### src/rtl/multicycle_control.sv
// ============================================================================
// Module   : multicycle_control
// Brief    : Moore FSM sequencing a multi-cycle RV32I datapath, including the
//            memory req/ready handshake, bus-timeout and illegal-opcode traps.
// Revision : 1.0 - initial release
// ============================================================================
`default_nettype none

module multicycle_control #(
    parameter int MAX_WAIT = 255
) (
    input  logic       clk,
    input  logic       rst,
    input  logic [6:0] opcode,
    input  logic [2:0] funct3,
    input  logic [6:0] funct7,
    input  logic       branch_taken,
    input  logic       mem_ready,
    output logic       mem_req,
    output logic       mem_we,
    output logic       mem_addr_sel,
    output logic       ir_write,
    output logic       pc_write,
    output logic       pc_sel,
    output logic       reg_write,
    output logic [1:0] result_sel,
    output logic [1:0] alu_a_sel,
    output logic [1:0] alu_b_sel,
    output logic [3:0] alu_op,
    output logic       instr_retired,
    output logic       halted,
    output logic [1:0] trap_cause,
    output logic [3:0] state_dbg
);

    localparam logic [3:0] c_ST_FETCH    = 4'd0;
    localparam logic [3:0] c_ST_DECODE   = 4'd1;
    localparam logic [3:0] c_ST_EXEC_R   = 4'd2;
    localparam logic [3:0] c_ST_EXEC_I   = 4'd3;
    localparam logic [3:0] c_ST_EXEC_U   = 4'd4;
    localparam logic [3:0] c_ST_MEM_ADDR = 4'd5;
    localparam logic [3:0] c_ST_LOAD     = 4'd6;
    localparam logic [3:0] c_ST_STORE    = 4'd7;
    localparam logic [3:0] c_ST_WB_ALU   = 4'd8;
    localparam logic [3:0] c_ST_WB_MEM   = 4'd9;
    localparam logic [3:0] c_ST_BRANCH   = 4'd10;
    localparam logic [3:0] c_ST_JAL      = 4'd11;
    localparam logic [3:0] c_ST_JALR     = 4'd12;
    localparam logic [3:0] c_ST_TRAP     = 4'd13;

    localparam logic [6:0] c_OP_R      = 7'b0110011;
    localparam logic [6:0] c_OP_I      = 7'b0010011;
    localparam logic [6:0] c_OP_LOAD   = 7'b0000011;
    localparam logic [6:0] c_OP_STORE  = 7'b0100011;
    localparam logic [6:0] c_OP_BRANCH = 7'b1100011;
    localparam logic [6:0] c_OP_JAL    = 7'b1101111;
    localparam logic [6:0] c_OP_JALR   = 7'b1100111;
    localparam logic [6:0] c_OP_LUI    = 7'b0110111;
    localparam logic [6:0] c_OP_AUIPC  = 7'b0010111;

    localparam logic [3:0] c_ALU_ADD  = 4'd0;
    localparam logic [3:0] c_ALU_SUB  = 4'd1;
    localparam logic [3:0] c_ALU_PASS = 4'd10;

    localparam int c_WAIT_W = (MAX_WAIT > 1) ? $clog2(MAX_WAIT + 1) : 1;

    logic [3:0]          r_state;
    logic [3:0]          w_next;
    logic [c_WAIT_W-1:0] r_wait;
    logic [1:0]          r_trap_cause;
    logic [1:0]          w_cause;
    logic                w_mem_state;
    logic                w_timeout;
    logic                w_unused;

    assign w_unused = ^{funct7[6], funct7[4:0]};

    // funct3 -> ALU op; alt selects SUB/SRA for the two funct3 codes that have one
    function automatic logic [3:0] f_alu_op(input logic [2:0] f3, input logic alt);
        case (f3)
            3'b000:  f_alu_op = alt ? 4'd1 : 4'd0;
            3'b001:  f_alu_op = 4'd2;
            3'b010:  f_alu_op = 4'd3;
            3'b011:  f_alu_op = 4'd4;
            3'b100:  f_alu_op = 4'd5;
            3'b101:  f_alu_op = alt ? 4'd7 : 4'd6;
            3'b110:  f_alu_op = 4'd8;
            default: f_alu_op = 4'd9;
        endcase
    endfunction

    assign w_mem_state = (r_state == c_ST_FETCH) || (r_state == c_ST_LOAD) ||
                         (r_state == c_ST_STORE);
    // Trap once this wait cycle would bring the count to MAX_WAIT; a ready in the same cycle wins
    assign w_timeout   = (MAX_WAIT != 0) && w_mem_state && !mem_ready &&
                         (int'(r_wait) == MAX_WAIT - 1);

    always_comb begin
        w_next        = r_state;
        w_cause       = 2'b00;
        mem_req       = 1'b0;
        mem_we        = 1'b0;
        mem_addr_sel  = 1'b0;
        ir_write      = 1'b0;
        pc_write      = 1'b0;
        pc_sel        = 1'b0;
        reg_write     = 1'b0;
        result_sel    = 2'b00;
        alu_a_sel     = 2'b00;
        alu_b_sel     = 2'b00;
        alu_op        = c_ALU_ADD;
        instr_retired = 1'b0;
        halted        = 1'b0;
        trap_cause    = 2'b00;
        state_dbg     = 4'd0;
        if (!rst) begin
            state_dbg  = r_state;
            trap_cause = r_trap_cause;
            case (r_state)
                c_ST_FETCH: begin
                    mem_req   = 1'b1;
                    alu_b_sel = 2'b10;
                    if (mem_ready) begin
                        ir_write = 1'b1;
                        pc_write = 1'b1;
                        w_next   = c_ST_DECODE;
                    end
                end
                c_ST_DECODE: begin
                    alu_a_sel = 2'b01;
                    alu_b_sel = 2'b01;
                    case (opcode)
                        c_OP_R:                  w_next = c_ST_EXEC_R;
                        c_OP_I:                  w_next = c_ST_EXEC_I;
                        c_OP_LOAD, c_OP_STORE:   w_next = c_ST_MEM_ADDR;
                        c_OP_BRANCH:             w_next = c_ST_BRANCH;
                        c_OP_JAL:                w_next = c_ST_JAL;
                        c_OP_JALR:               w_next = c_ST_JALR;
                        c_OP_LUI, c_OP_AUIPC:    w_next = c_ST_EXEC_U;
                        default: begin
                            w_next  = c_ST_TRAP;
                            w_cause = 2'b01;
                        end
                    endcase
                end
                c_ST_EXEC_R: begin
                    alu_a_sel = 2'b10;
                    alu_op    = f_alu_op(funct3, funct7[5]);
                    w_next    = c_ST_WB_ALU;
                end
                c_ST_EXEC_I: begin
                    alu_a_sel = 2'b10;
                    alu_b_sel = 2'b01;
                    alu_op    = f_alu_op(funct3, (funct3 == 3'b101) && funct7[5]);
                    w_next    = c_ST_WB_ALU;
                end
                c_ST_EXEC_U: begin
                    alu_b_sel = 2'b01;
                    if (opcode == c_OP_LUI) begin
                        alu_op = c_ALU_PASS;
                    end else begin
                        alu_a_sel = 2'b01;
                    end
                    w_next = c_ST_WB_ALU;
                end
                c_ST_MEM_ADDR: begin
                    alu_a_sel = 2'b10;
                    alu_b_sel = 2'b01;
                    w_next    = (opcode == c_OP_LOAD) ? c_ST_LOAD : c_ST_STORE;
                end
                c_ST_LOAD: begin
                    mem_req      = 1'b1;
                    mem_addr_sel = 1'b1;
                    if (mem_ready) w_next = c_ST_WB_MEM;
                end
                c_ST_STORE: begin
                    mem_req      = 1'b1;
                    mem_we       = 1'b1;
                    mem_addr_sel = 1'b1;
                    if (mem_ready) begin
                        instr_retired = 1'b1;
                        w_next        = c_ST_FETCH;
                    end
                end
                c_ST_WB_ALU: begin
                    reg_write     = 1'b1;
                    instr_retired = 1'b1;
                    w_next        = c_ST_FETCH;
                end
                c_ST_WB_MEM: begin
                    reg_write     = 1'b1;
                    result_sel    = 2'b01;
                    instr_retired = 1'b1;
                    w_next        = c_ST_FETCH;
                end
                c_ST_BRANCH: begin
                    alu_a_sel     = 2'b10;
                    alu_op        = c_ALU_SUB;
                    pc_write      = branch_taken;
                    pc_sel        = 1'b1;
                    instr_retired = 1'b1;
                    w_next        = c_ST_FETCH;
                end
                c_ST_JAL: begin
                    reg_write     = 1'b1;
                    result_sel    = 2'b10;
                    pc_write      = 1'b1;
                    pc_sel        = 1'b1;
                    instr_retired = 1'b1;
                    w_next        = c_ST_FETCH;
                end
                c_ST_JALR: begin
                    alu_a_sel     = 2'b10;
                    alu_b_sel     = 2'b01;
                    pc_write      = 1'b1;
                    reg_write     = 1'b1;
                    result_sel    = 2'b10;
                    instr_retired = 1'b1;
                    w_next        = c_ST_FETCH;
                end
                c_ST_TRAP: begin
                    halted = 1'b1;
                end
                default: begin
                    w_next = c_ST_FETCH;
                end
            endcase
            if (w_timeout) begin
                w_next = c_ST_TRAP;
                w_cause = 2'b10;
            end
        end
    end

    always_ff @(posedge clk) begin
        if (rst) begin
            r_state      <= c_ST_FETCH;
            r_wait       <= '0;
            r_trap_cause <= 2'b00;
        end else begin
            r_state <= w_next;
            if ((w_next == c_ST_TRAP) && (r_state != c_ST_TRAP)) begin
                r_trap_cause <= w_cause;
            end
            // Count only while stalled in the same memory state; any transition clears it
            if (w_mem_state && !mem_ready && (w_next == r_state)) begin
                r_wait <= r_wait + 1'b1;
            end else begin
                r_wait <= '0;
            end
        end
    end

endmodule

`default_nettype wire

### config.mk
export PLATFORM = asap7
export DESIGN_NAME = multicycle_control
export DESIGN_NICKNAME = d
export VERILOG_FILES = /design/src/rtl/multicycle_control.sv
export SDC_FILE = /design/constraint.sdc
export NUM_CORES = 1
export LEC_CHECK = 0
export ABC_AREA = 1
export BUFFER_PORTS_ARGS = -buffer_cell BUFx2_ASAP7_75t_R
export CORE_MARGIN = 1
export CORE_UTILIZATION = 25
export CORNER = BC
export CTS_BUF_LIST = BUFx16f_ASAP7_75t_R
export CTS_CLUSTER_SIZE = 14
export DETAILED_ROUTE_END_ITERATION = 10
export GPL_ROUTABILITY_DRIVEN = 1
export HOLD_SLACK_MARGIN = 6.0
export PLACE_DENSITY_LB_ADDON = 0.2
export SETUP_SLACK_MARGIN = 15.0
export SLEW_MARGIN = 20
export SYNTH_ARGS = -nofsm -noshare
export SYNTH_HDL_FRONTEND = slang
export SYNTH_SLANG_ARGS = --single-unit
### constraint.sdc
# times in ps, capacitances in fF
create_clock -name clk -period 385 [get_ports clk]
set_input_delay 19.25 -clock clk [delete_from_list [all_inputs] [get_ports clk]]
set_output_delay 19.25 -clock clk [all_outputs]
set_load 5 [all_outputs]
==> results_dict.tcl, run 1 <==
set metrics [dict create \
    placement.io_buffers 39 \
    grt_overflow 0 \
    totalWireLength_um 512 \
    crit_type "register to output port" \
    dieWidth_um 12.1 \
    synth_common_cells "46 x NOR2x1, 39 x INVx1, 27 x NAND2x1" \
    ys_top_cells_by_area "DFFHQNx1 16%, NOR2x1 16%, NAND2x1 9.2%, INVx1 6.6%, OAI21x1 5.9%" \
    nets 307 \
    wl_per_cell_um 1.43 \
    worstPathCellList "NAND2x2 -> INVx1 -> AND3x1 -> OA211x2 -> AO21x1 -> AO21x1 -> AND2x2 -> BUFx2" \
    first_pass_iters 3 \
    dp_hpwl_um 439 \
    hold_violations 0 \
    slew_viol_final 0 \
    fin_worst_skew_ps 1.16 \
    cts_resized 0 \
    status "finished, final reports clean" \
    clockRootBuffer "BUFx16f" \
    crit_path_top_delay_cell "DFFHQNx1" \
    async_flop_share 0 \
    r2r_setup_slack_ps 123 \
    clock_path_buffers 2 \
    worstPathRequired_ps 366 \
    power_density_nw_per_um2 9920 \
    path_clk_slew_ps 7 \
    dpl_worst_slack_ps 125 \
    tightest_slew_ps 86.3 \
    p_comb_frac 0.446 \
    drc 0 \
    crit_arrival_ps 249 \
    fin_ws_ps 117 \
    yosysMostFrequentCell "NOR2x1" \
    fin_tns_setup_ps 0 \
    synth_nets 270 \
    setup_viol 0 \
    antennaDiodeCount 0 \
    yosys_warnings 1 \
    core_area_um2 101 \
    fillers 520 \
    dieArea_um2 147 \
    place.gp.congestion 0.535 \
    ctsHtreeMaxLevel 1 \
    leakagePower_nw 19.6 \
    cap_violations 0 \
    slew_headroom 0.730 \
    num_rows 37 \
    crit_path_frequent_cell "AO21x1" \
    yosys.area.top_type_share 0.159 \
    hold_buffers 0 \
    seq_area_frac_synth 0.159 \
    cts_tree "done" \
    peakVddDrop_uv 4720 \
    critical_path_peak_fanout 10 \
    area_growth_pct 20.7 \
    cts_sinks 14 \
    grt_max_degree 19 \
    p_seq_frac 0.239 \
    finalCritPeriodShare 0.696 \
    synth_cell_types 27 \
    switching_share 0.410 \
    rsz0062_at_grt "false" \
    cts_setup_buffers 0 \
    crit_path_start_kind "register" \
    period_needed_ps 268 \
    clk_latency_ps 28 \
    vias_per_cell 5.40 \
    grt_pass1_wl_um 835 \
    multi_input_area_um2 18.7 \
    yosysTopAreaCell "DFFHQNx1" \
    die_y_um 12.1 \
    grt_pass1_vias 1910 \
    p_int_uw 182 \
    drive_gt1_frac 0.319 \
    worstSetupEndpointType "output port" \
    drtAntennaViolNets 0 \
    cts-buffers-inserted 3 \
    drt_iter0_drc 20 \
    syn_area_um2 25.7 \
    ios 46 \
    start_util 0.255 \
    synth_seq_cells 14 \
    hp-class "primary input to register" \
    max_freq_mhz 3730 \
    vias 1938 \
    p_switching_uw 126 \
    syn_inst 249 \
    ys.flop_type "DFFHQNx1" \
    slowest_delay_ps 69 \
    syn_avg_cell_area_um2 0.103 \
    power_frac_clock 0.315 \
    regArea_um2 4.08 \
    grt_usage 0.0422 \
]
-- worst paths after layout --
| check | to | start | cells after the start |
|---|---|---|---|
| worst min register to register | r_wait[3] | r_wait[3] | 2 |
| worst min-delay path | r_trap_cause[0] | rst | 2 |
| worst max register to register | r_trap_cause[1] | r_state[2] | 11 |
| worst max-delay path | alu_op[0] | r_state[2] | 8 |
-- logic make-up (layout without fill, tap and decap cells) --
family / after synthesis / in the layout / share of synthesized area
simple gates: 130 / 130 / 0.501
buf+inv: 54 / 90 / 0.113
compound gates: 48 / 48 / 0.209
flops: 14 / 14 / 0.159
xor+xnor: 3 / 3 / 0.0187
-- power groups by stage --
stage | sequential [mW] | clock [mW] | combinational [mW]
6_report | 0.0736 | 0.0971 | 0.137
4_1_cts | 0.0739 | 0.0979 | 0.139
3_5_place_dp | 0.0750 | 0 | 0.139
3_3_place_gp | 0.0749 | 0 | 0.139
2_1_floorplan | 0.0657 | 0 | 0.129
5_1_grt | 0.0743 | 0.0997 | 0.144
-- state kept, by name, indices dropped and copies added, names as in the netlist --
register,cells
r_trap_cause,2
r_state,4
r_wait,8
-- layout by cell type, fill, tap and decap left out, types with 2 or more instances in the layout --
cell	Yosys	layout
XOR2x2	3	3
NAND2x2	8	8
DFFHQNx1	14	14
NAND3x1	9	9
OR4x1	3	3
NAND2x1	27	27
OAI21x1	13	13
AO21x1	12	12
OA21x2	5	5
BUFx16f	0	3
AND2x2	17	17
AND3x1	13	13
OA211x2	2	2
NOR2x2	4	4
NOR2x1	46	46
BUFx2	5	39
INVx2	6	7
AND4x1	2	2
AOI21x1	12	12
INVx1	39	39
-- critical path: cells and delay by family (launching register included) --
kind / cells / cell delay, ps
flops: 1 / 69
buf+inv: 2 / 33
simple gates: 3 / 65
compound gates: 3 / 51
-- layer usage --
layer | vias up | part of all wire | wire (um) | GRT usage
M3 | 72 | 0.46 | 234 | 0.0844
M5 | 0 | 0.021 | 11 | 0.00667
M4 | 18 | 0.053 | 27 | 0.0132
M7 | - | 0 | 0 | 0
M6 | 0 | 0 | 0 | 0
M2 | 995 | 0.47 | 239 | 0.100
M1 | 853 | - | - | -
-- metrics by stage --
| step | hold slack, ps | total power, mW | cell area (um2) | cells | utilization |
|---|---|---|---|---|---|
| after floorplan | 39.6 | 0.195 | 25.7 | 249 | - |
| after global placement | 46.3 | 0.213 | 30.0 | 355 | 0.298 |
| after detailed placement | 46.3 | 0.214 | 30.0 | 355 | 0.298 |
| after CTS | 24.8 | 0.311 | 31.1 | 359 | 0.308 |
| after global routing | 27.7 | 0.318 | 31.1 | 359 | 0.308 |
| final | 24.6 | 0.308 | 31.1 | 359 | 0.308 |
-- layout make-up --
type,instances,share of cell area
timing repair buffer,40,0.0944
sequential,14,0.131
clock inverter,1,0.00188
multi-input combinational,181,0.603
clock buffer,3,0.0310
inverter,46,0.0685
tap,74,0.0695
No activity file was read; power rests on OpenSTA's default activity.
==> run 2: changes to the inputs <==
Settings changed: ABC_AREA 1 to 0.
Clock period 385 ps to 240 ps, I/O delays scaled along.
==> run 2 against run 1 <==
Effect of this change: clock power rose by 56%; largest cell class unchanged; via count is 1.8% lower; register-to-register slack worse by 110 ps; critical endpoint is now r_wait[1]; clock-buffer cell count did not move; total power grew 59%; die area decreased by 17%; first-iteration DRC count unchanged; cell count fell by 14%; utilization increased by 3.6 points.
==> results_dict.tcl, run 2 <==
set metrics [dict create \
    core_area_um2 79.9 \
    grt_usage 0.0490 \
    placement.io_buffers 39 \
    final_common_cell "BUFx2" \
    leakagePower_nw 18.9 \
    drt_iter0_drc 20 \
    dieArea_um2 122 \
    ios 46 \
    grt_max_degree 22 \
    crit_arrival_ps 255 \
    synth_nets 209 \
    p_seq_frac 0.228 \
    slew_headroom 0.819 \
    grt_pass1_vias 1792 \
    async_flop_share 0 \
    fin_worst_skew_ps 0.863 \
    route.m3.wl_um 221 \
    period_needed_ps 232 \
    vias_per_cell 6.20 \
    syn_inst 188 \
    syn_avg_cell_area_um2 0.109 \
    drc 0 \
    place.gp.congestion 0.561 \
    largestRegisters "r_wait x8, r_state x4, r_trap_cause x2" \
    num_rows 33 \
    grt_pass1_wl_um 792 \
    start_util 0.256 \
    clock_path_buffers 2 \
    dieWidth_um 11.0 \
    cp_top_family "simple AND/OR/NAND/NOR gates" \
    slew_viol_final 0 \
    critical_path_peak_fanout 8 \
    wl_per_cell_um 1.59 \
    crit_start "r_state[3]" \
    r2r_start "r_state[3]" \
    crit_path_top_delay_cell "DFFHQNx2" \
    yosysMostFrequentCell "INVx1" \
    ctsHtreeMaxLevel 1 \
    peakVddDrop_uv 5260 \
    nets 264 \
    top_register "r_wait" \
    grt_overflow 0 \
    tightest_slew_ps 58.1 \
    hp-class "primary input to register" \
    synth_cell_types 31 \
    worstSetupEndpointType "register" \
    dpl_cell_area_um2 25.7 \
    dpl.cell_count 297 \
    first_pass_iters 4 \
    p_comb_frac 0.462 \
    ys_top_cells_by_area "DFFHQNx1 20%, OR3x1 6.8%, AO21x1 6.0%, AOI21x1 5.7%, NOR2x1 5.1%" \
    yosysTopAreaCell "DFFHQNx1" \
    max_freq_mhz 4320 \
    switching_share 0.341 \
    crit_path_frequent_cell "OA211x2" \
    final_cell_mix "39 x BUFx2, 22 x BUFx3, 21 x INVx1" \
    drtAntennaViolNets 0 \
    worstPathRequired_ps 263 \
    p_switching_uw 167 \
    p_int_uw 322 \
    synth_seq_cells 14 \
    slowest_delay_ps 47 \
    drive_gt1_frac 0.456 \
    dp_hpwl_um 388 \
    fin_tns_setup_ps 0 \
    power_frac_clock 0.309 \
    ys.flop_type "DFFHQNx1" \
    crit_path_start_kind "register" \
    vias 1904 \
    final_cell_count_no_fill 307 \
    yosys_warnings 1 \
    die_y_um 11.0 \
    setup_viol 0 \
    clk_latency_ps 27 \
    hold_violations 0 \
    finalCritPeriodShare 0.965 \
    hold_buffers 0 \
    synth_common_cells "21 x INVx1, 16 x OR3x1, 14 x AO21x1, 14 x DFFHQNx1, 12 x NOR2x1" \
    largest_reg_flops 8 \
    cp_num_buf_inv 1 \
    path_clk_slew_ps 7 \
    cts_sinks 14 \
    rsz0062_at_grt "true" \
    holdCritStartpoint "rst" \
    cts_tree "done" \
    status "finished, final reports clean" \
    power_density_nw_per_um2 17800 \
    antennaDiodeCount 0 \
    totalWireLength_um 487 \
    crit_type "register to register" \
    clockRootBuffer "BUFx16f" \
    fin_ws_ps 8.30 \
    wl_m4_um 39 \
    area_growth_pct 34.4 \
    seq_area_frac_synth 0.200 \
    cts-buffers-inserted 3 \
    dpl_worst_slack_ps 2.92 \
    yosys.area.top_type_share 0.200 \
    m2Wirelength_um 209 \
    fin_area_um2 27.5 \
    cap_violations 0 \
    worstPathCellList "INVx5 -> OR4x1 -> OR5x1 -> OA211x2 -> OR3x1 -> OA211x2 -> AND2x4" \
    syn_area_um2 20.4 \
]
## run 2: cell type report
class                           instances  area [um2]
Tap cell                               66        1.92
Timing Repair Buffer                   65        5.35
Sequential cell                        14        4.13
Inverter                               22        1.02
Multi-Input combinational cell        137        14.1
Clock buffer                            3       0.962
Fill cell                             426        52.4
## run 2: final timing paths
| check | end | slack [ps] | depth (start not counted) |
|---|---|---|---|
| worst min register to register | r_trap_cause[0] | 46 | 2 |
| worst min-delay path | r_trap_cause[0] | 23 | 3 |
| worst max register to register | r_wait[1] | 8 | 7 |
| worst max-delay path | r_wait[1] | 8 | 7 |
## run 2: stage by stage
stage	util	hold slack [ps]	power, mW
2_1_floorplan	-	29.5	0.279
3_3_place_gp	0.321	45.1	0.325
3_5_place_dp	0.321	45.2	0.325
4_1_cts	0.340	21.5	0.485
5_1_grt	0.344	23.1	0.505
6_report	0.344	22.6	0.489
## run 2: routing by layer
layer	up-vias	global-route usage	part of all wire
M7	-	0	0
M6	0	0	0
M5	0	0.0130	0.031
M4	25	0.0154	0.080
M3	112	0.0902	0.45
M2	1001	0.120	0.43
M1	766	-	-
## run 2: power by group through the flow
stage	Clock (mW)	Combinational [mW]	Sequential [mW]
global placement	0	0.212	0.112
CTS	0.152	0.221	0.112
finish	0.151	0.226	0.112
floorplan	0	0.170	0.109
detailed placement	0	0.212	0.112
global route	0.156	0.236	0.112
## run 2: timing repair
| action | 4_1_cts | 5_1_grt |
|---|---|---|
| gates resized for setup | 5 | 1 |
| pin swaps | 8 | 8 |
| endpoints found under the setup margin | 10 | 10 |
| setup buffers | 4 | 3 |
## run 2: kinds of logic (layout without fill, tap and decap cells)
group	after synthesis	count (layout)	synth area share
simple gates	88	88	0.410
compound gates	47	47	0.262
buf+inv	37	90	0.112
flops	14	14	0.200
xor+xnor	2	2	0.0157
## run 2: tightest hold or removal path, stage by stage
cell	delay (ps)
BUFx2	11
BUFx3	25
OAI22x1	10
==> run 3: changes to the inputs <==
Settings changed: CELL_PAD_IN_SITES_DETAIL_PLACEMENT set to 0, CELL_PAD_IN_SITES_GLOBAL_PLACEMENT set to 2.
==> run 3 against run 2 <==
Effect of this change: clock-buffer cell count did not move; worst hold slack got worse by 0.64 ps; via count fell by 4.8%; clock power rose by 4%; critical path depth rose by 2; critical path type unchanged; flip-flop and latch count did not move; non-clock buffer count rose by 1.
==> results_dict.tcl, run 3 (synthesis results as in run 2) <==
set metrics [dict create \
    fin_area_um2 27.5 \
    status "finished, final reports clean" \
    dieArea_um2 122 \
    start_util 0.256 \
    largestRegisters "r_wait x8, r_state x4, r_trap_cause x2" \
    cp_top_family "simple AND/OR/NAND/NOR gates" \
    nets 265 \
    fin_ws_ps 10.3 \
    leakagePower_nw 18.9 \
    antennaDiodeCount 0 \
    path_clk_slew_ps 7 \
    r2r_cells 9 \
    totalWireLength_um 494 \
    grt_pass1_vias 1752 \
    crit_path_start_kind "register" \
    largest_reg_flops 8 \
    final_cell_count_no_fill 309 \
    p_seq_frac 0.227 \
    cts_tree "done" \
    dpl_worst_slack_ps -1.52 \
    area_growth_pct 34.7 \
    die_y_um 11.0 \
    drc 0 \
    clock_path_buffers 2 \
    dieWidth_um 11.0 \
    tightest_slew_ps 55.8 \
    num_rows 33 \
    grt_overflow 0 \
    reg2reg_to "r_trap_cause[1]" \
    final_cell_mix "39 x BUFx2, 24 x BUFx3, 21 x INVx1" \
    whs_ps 22.0 \
    design_power_total_uw 491 \
    cap_violations 0 \
    multi_input_area_um2 14.1 \
    power_density_nw_per_um2 17900 \
    worstSetupEndpointType "register" \
    vias_per_cell 5.87 \
    cp_num_buf_inv 2 \
    setup_viol 0 \
    cts_sinks 14 \
    dpl.cell_count 300 \
    placement.io_buffers 39 \
    dpl_cell_area_um2 25.9 \
    p_int_uw 321 \
    grt_max_degree 22 \
    fillers 441 \
    clockRootBuffer "BUFx16f" \
    hold_violations 0 \
    r2r_start "r_state[3]" \
    rsz0062_at_grt "true" \
    p_comb_frac 0.454 \
    slowest_delay_ps 49 \
    first_pass_iters 3 \
    r2r_setup_slack_ps 10 \
    slew_viol_final 0 \
    holdCritStartpoint "rst" \
    crit_type "register to register" \
    p_switching_uw 170 \
    period_needed_ps 230 \
    ios 46 \
    holdPathEnd "r_state[0]" \
    regArea_um2 4.11 \
    grt_pass1_wl_um 793 \
    power_frac_clock 0.319 \
    critical_path_peak_fanout 2 \
    peakVddDrop_uv 3830 \
    grt_usage 0.0487 \
    worstPathCellList "INVx5 -> OR4x1 -> OR5x1 -> BUFx3 -> OA21x2 -> OA211x2 -> AOI211x1 -> AND2x2 -> AO21x1" \
    core_area_um2 79.9 \
    slew_headroom 0.826 \
    ctsHtreeMaxLevel 1 \
    vias 1813 \
    place.gp.congestion 0.548 \
    hp-class "primary input to register" \
    switching_share 0.347 \
    max_freq_mhz 4350 \
    cts-buffers-inserted 3 \
    drt_iter0_drc 45 \
    fin_tns_setup_ps 0 \
    dp_hpwl_um 392 \
    fin_util 0.345 \
    hold_path_depth 3 \
    worstPathRequired_ps 258 \
    final_common_cell "BUFx2" \
    fin_worst_skew_ps 1.27 \
    wl_per_cell_um 1.60 \
    top_register "r_wait" \
    crit_arrival_ps 248 \
    crit_path_top_delay_cell "DFFHQNx1" \
    drtAntennaViolNets 0 \
    drive_gt1_frac 0.453 \
    finalCritPeriodShare 0.957 \
    clk_latency_ps 28 \
]
[run 3: changes by cell type in the layout (fill, tap and decap cells not counted), sizes merged]
cell  change
INV       +1
BUF       +1
[run 3: per-layer routing]
layer / share of wire / track usage / vias up / wire [um]
M7: 0 / 0 / - / 0
M6: 0 / 0 / 0 / 0
M5: 0.034 / 0.0133 / 0 / 17
M4: 0.057 / 0.0112 / 25 / 28
M3: 0.46 / 0.0971 / 67 / 227
M2: 0.45 / 0.115 / 952 / 220
M1: - / - / 769 / -
[run 3: layout make-up]
class,count,area share
well taps,66,0.0699
clock buffers,3,0.0350
clock inverters,1,0.00212
multi-input cells,137,0.511
inverters,22,0.0371
flip-flops and latches,14,0.149
repair buffers,66,0.195
[run 3: power by group through the flow]
stage	Clock, mW	Sequential [mW]	Combinational, mW
detailed placement	0	0.113	0.214
global placement	0	0.113	0.216
global route	0.160	0.112	0.233
CTS	0.158	0.112	0.223
floorplan	0	0.109	0.170
finish	0.157	0.112	0.223
[run 3: how the worst max path moves through the flow]
stage	start	to	slack, ps	cells after the start
4_1_cts	r_state[3]	r_trap_cause[1]	8	9
6_report	r_state[3]	r_trap_cause[1]	10	9
2_1_floorplan	r_state[3]	r_wait[1]	-4	10
3_5_place_dp	r_state[1]	r_wait[1]	-2	7
3_3_place_gp	r_state[1]	r_wait[1]	-0.8	7
5_1_grt	r_state[2]	r_trap_cause[1]	5	9
[run 3: timing repair]
action / in CTS / in global routing
resized for setup: 3 / 1
setup buffers: 5 / 0
pin swaps: 8 / 7
endpoints found under the setup margin: 10 / 10
hold buffers: 0 / 0
[run 3: worst register-to-register path, stage delays in order (launching register included)]
cell      delay, ps
DFFHQNx1         49
INVx5             8
OR4x1            25
OR5x1            35
BUFx3            16
OA21x2           13
OA211x2          27
AOI211x1         16
AND2x2           19
AO21x1           13
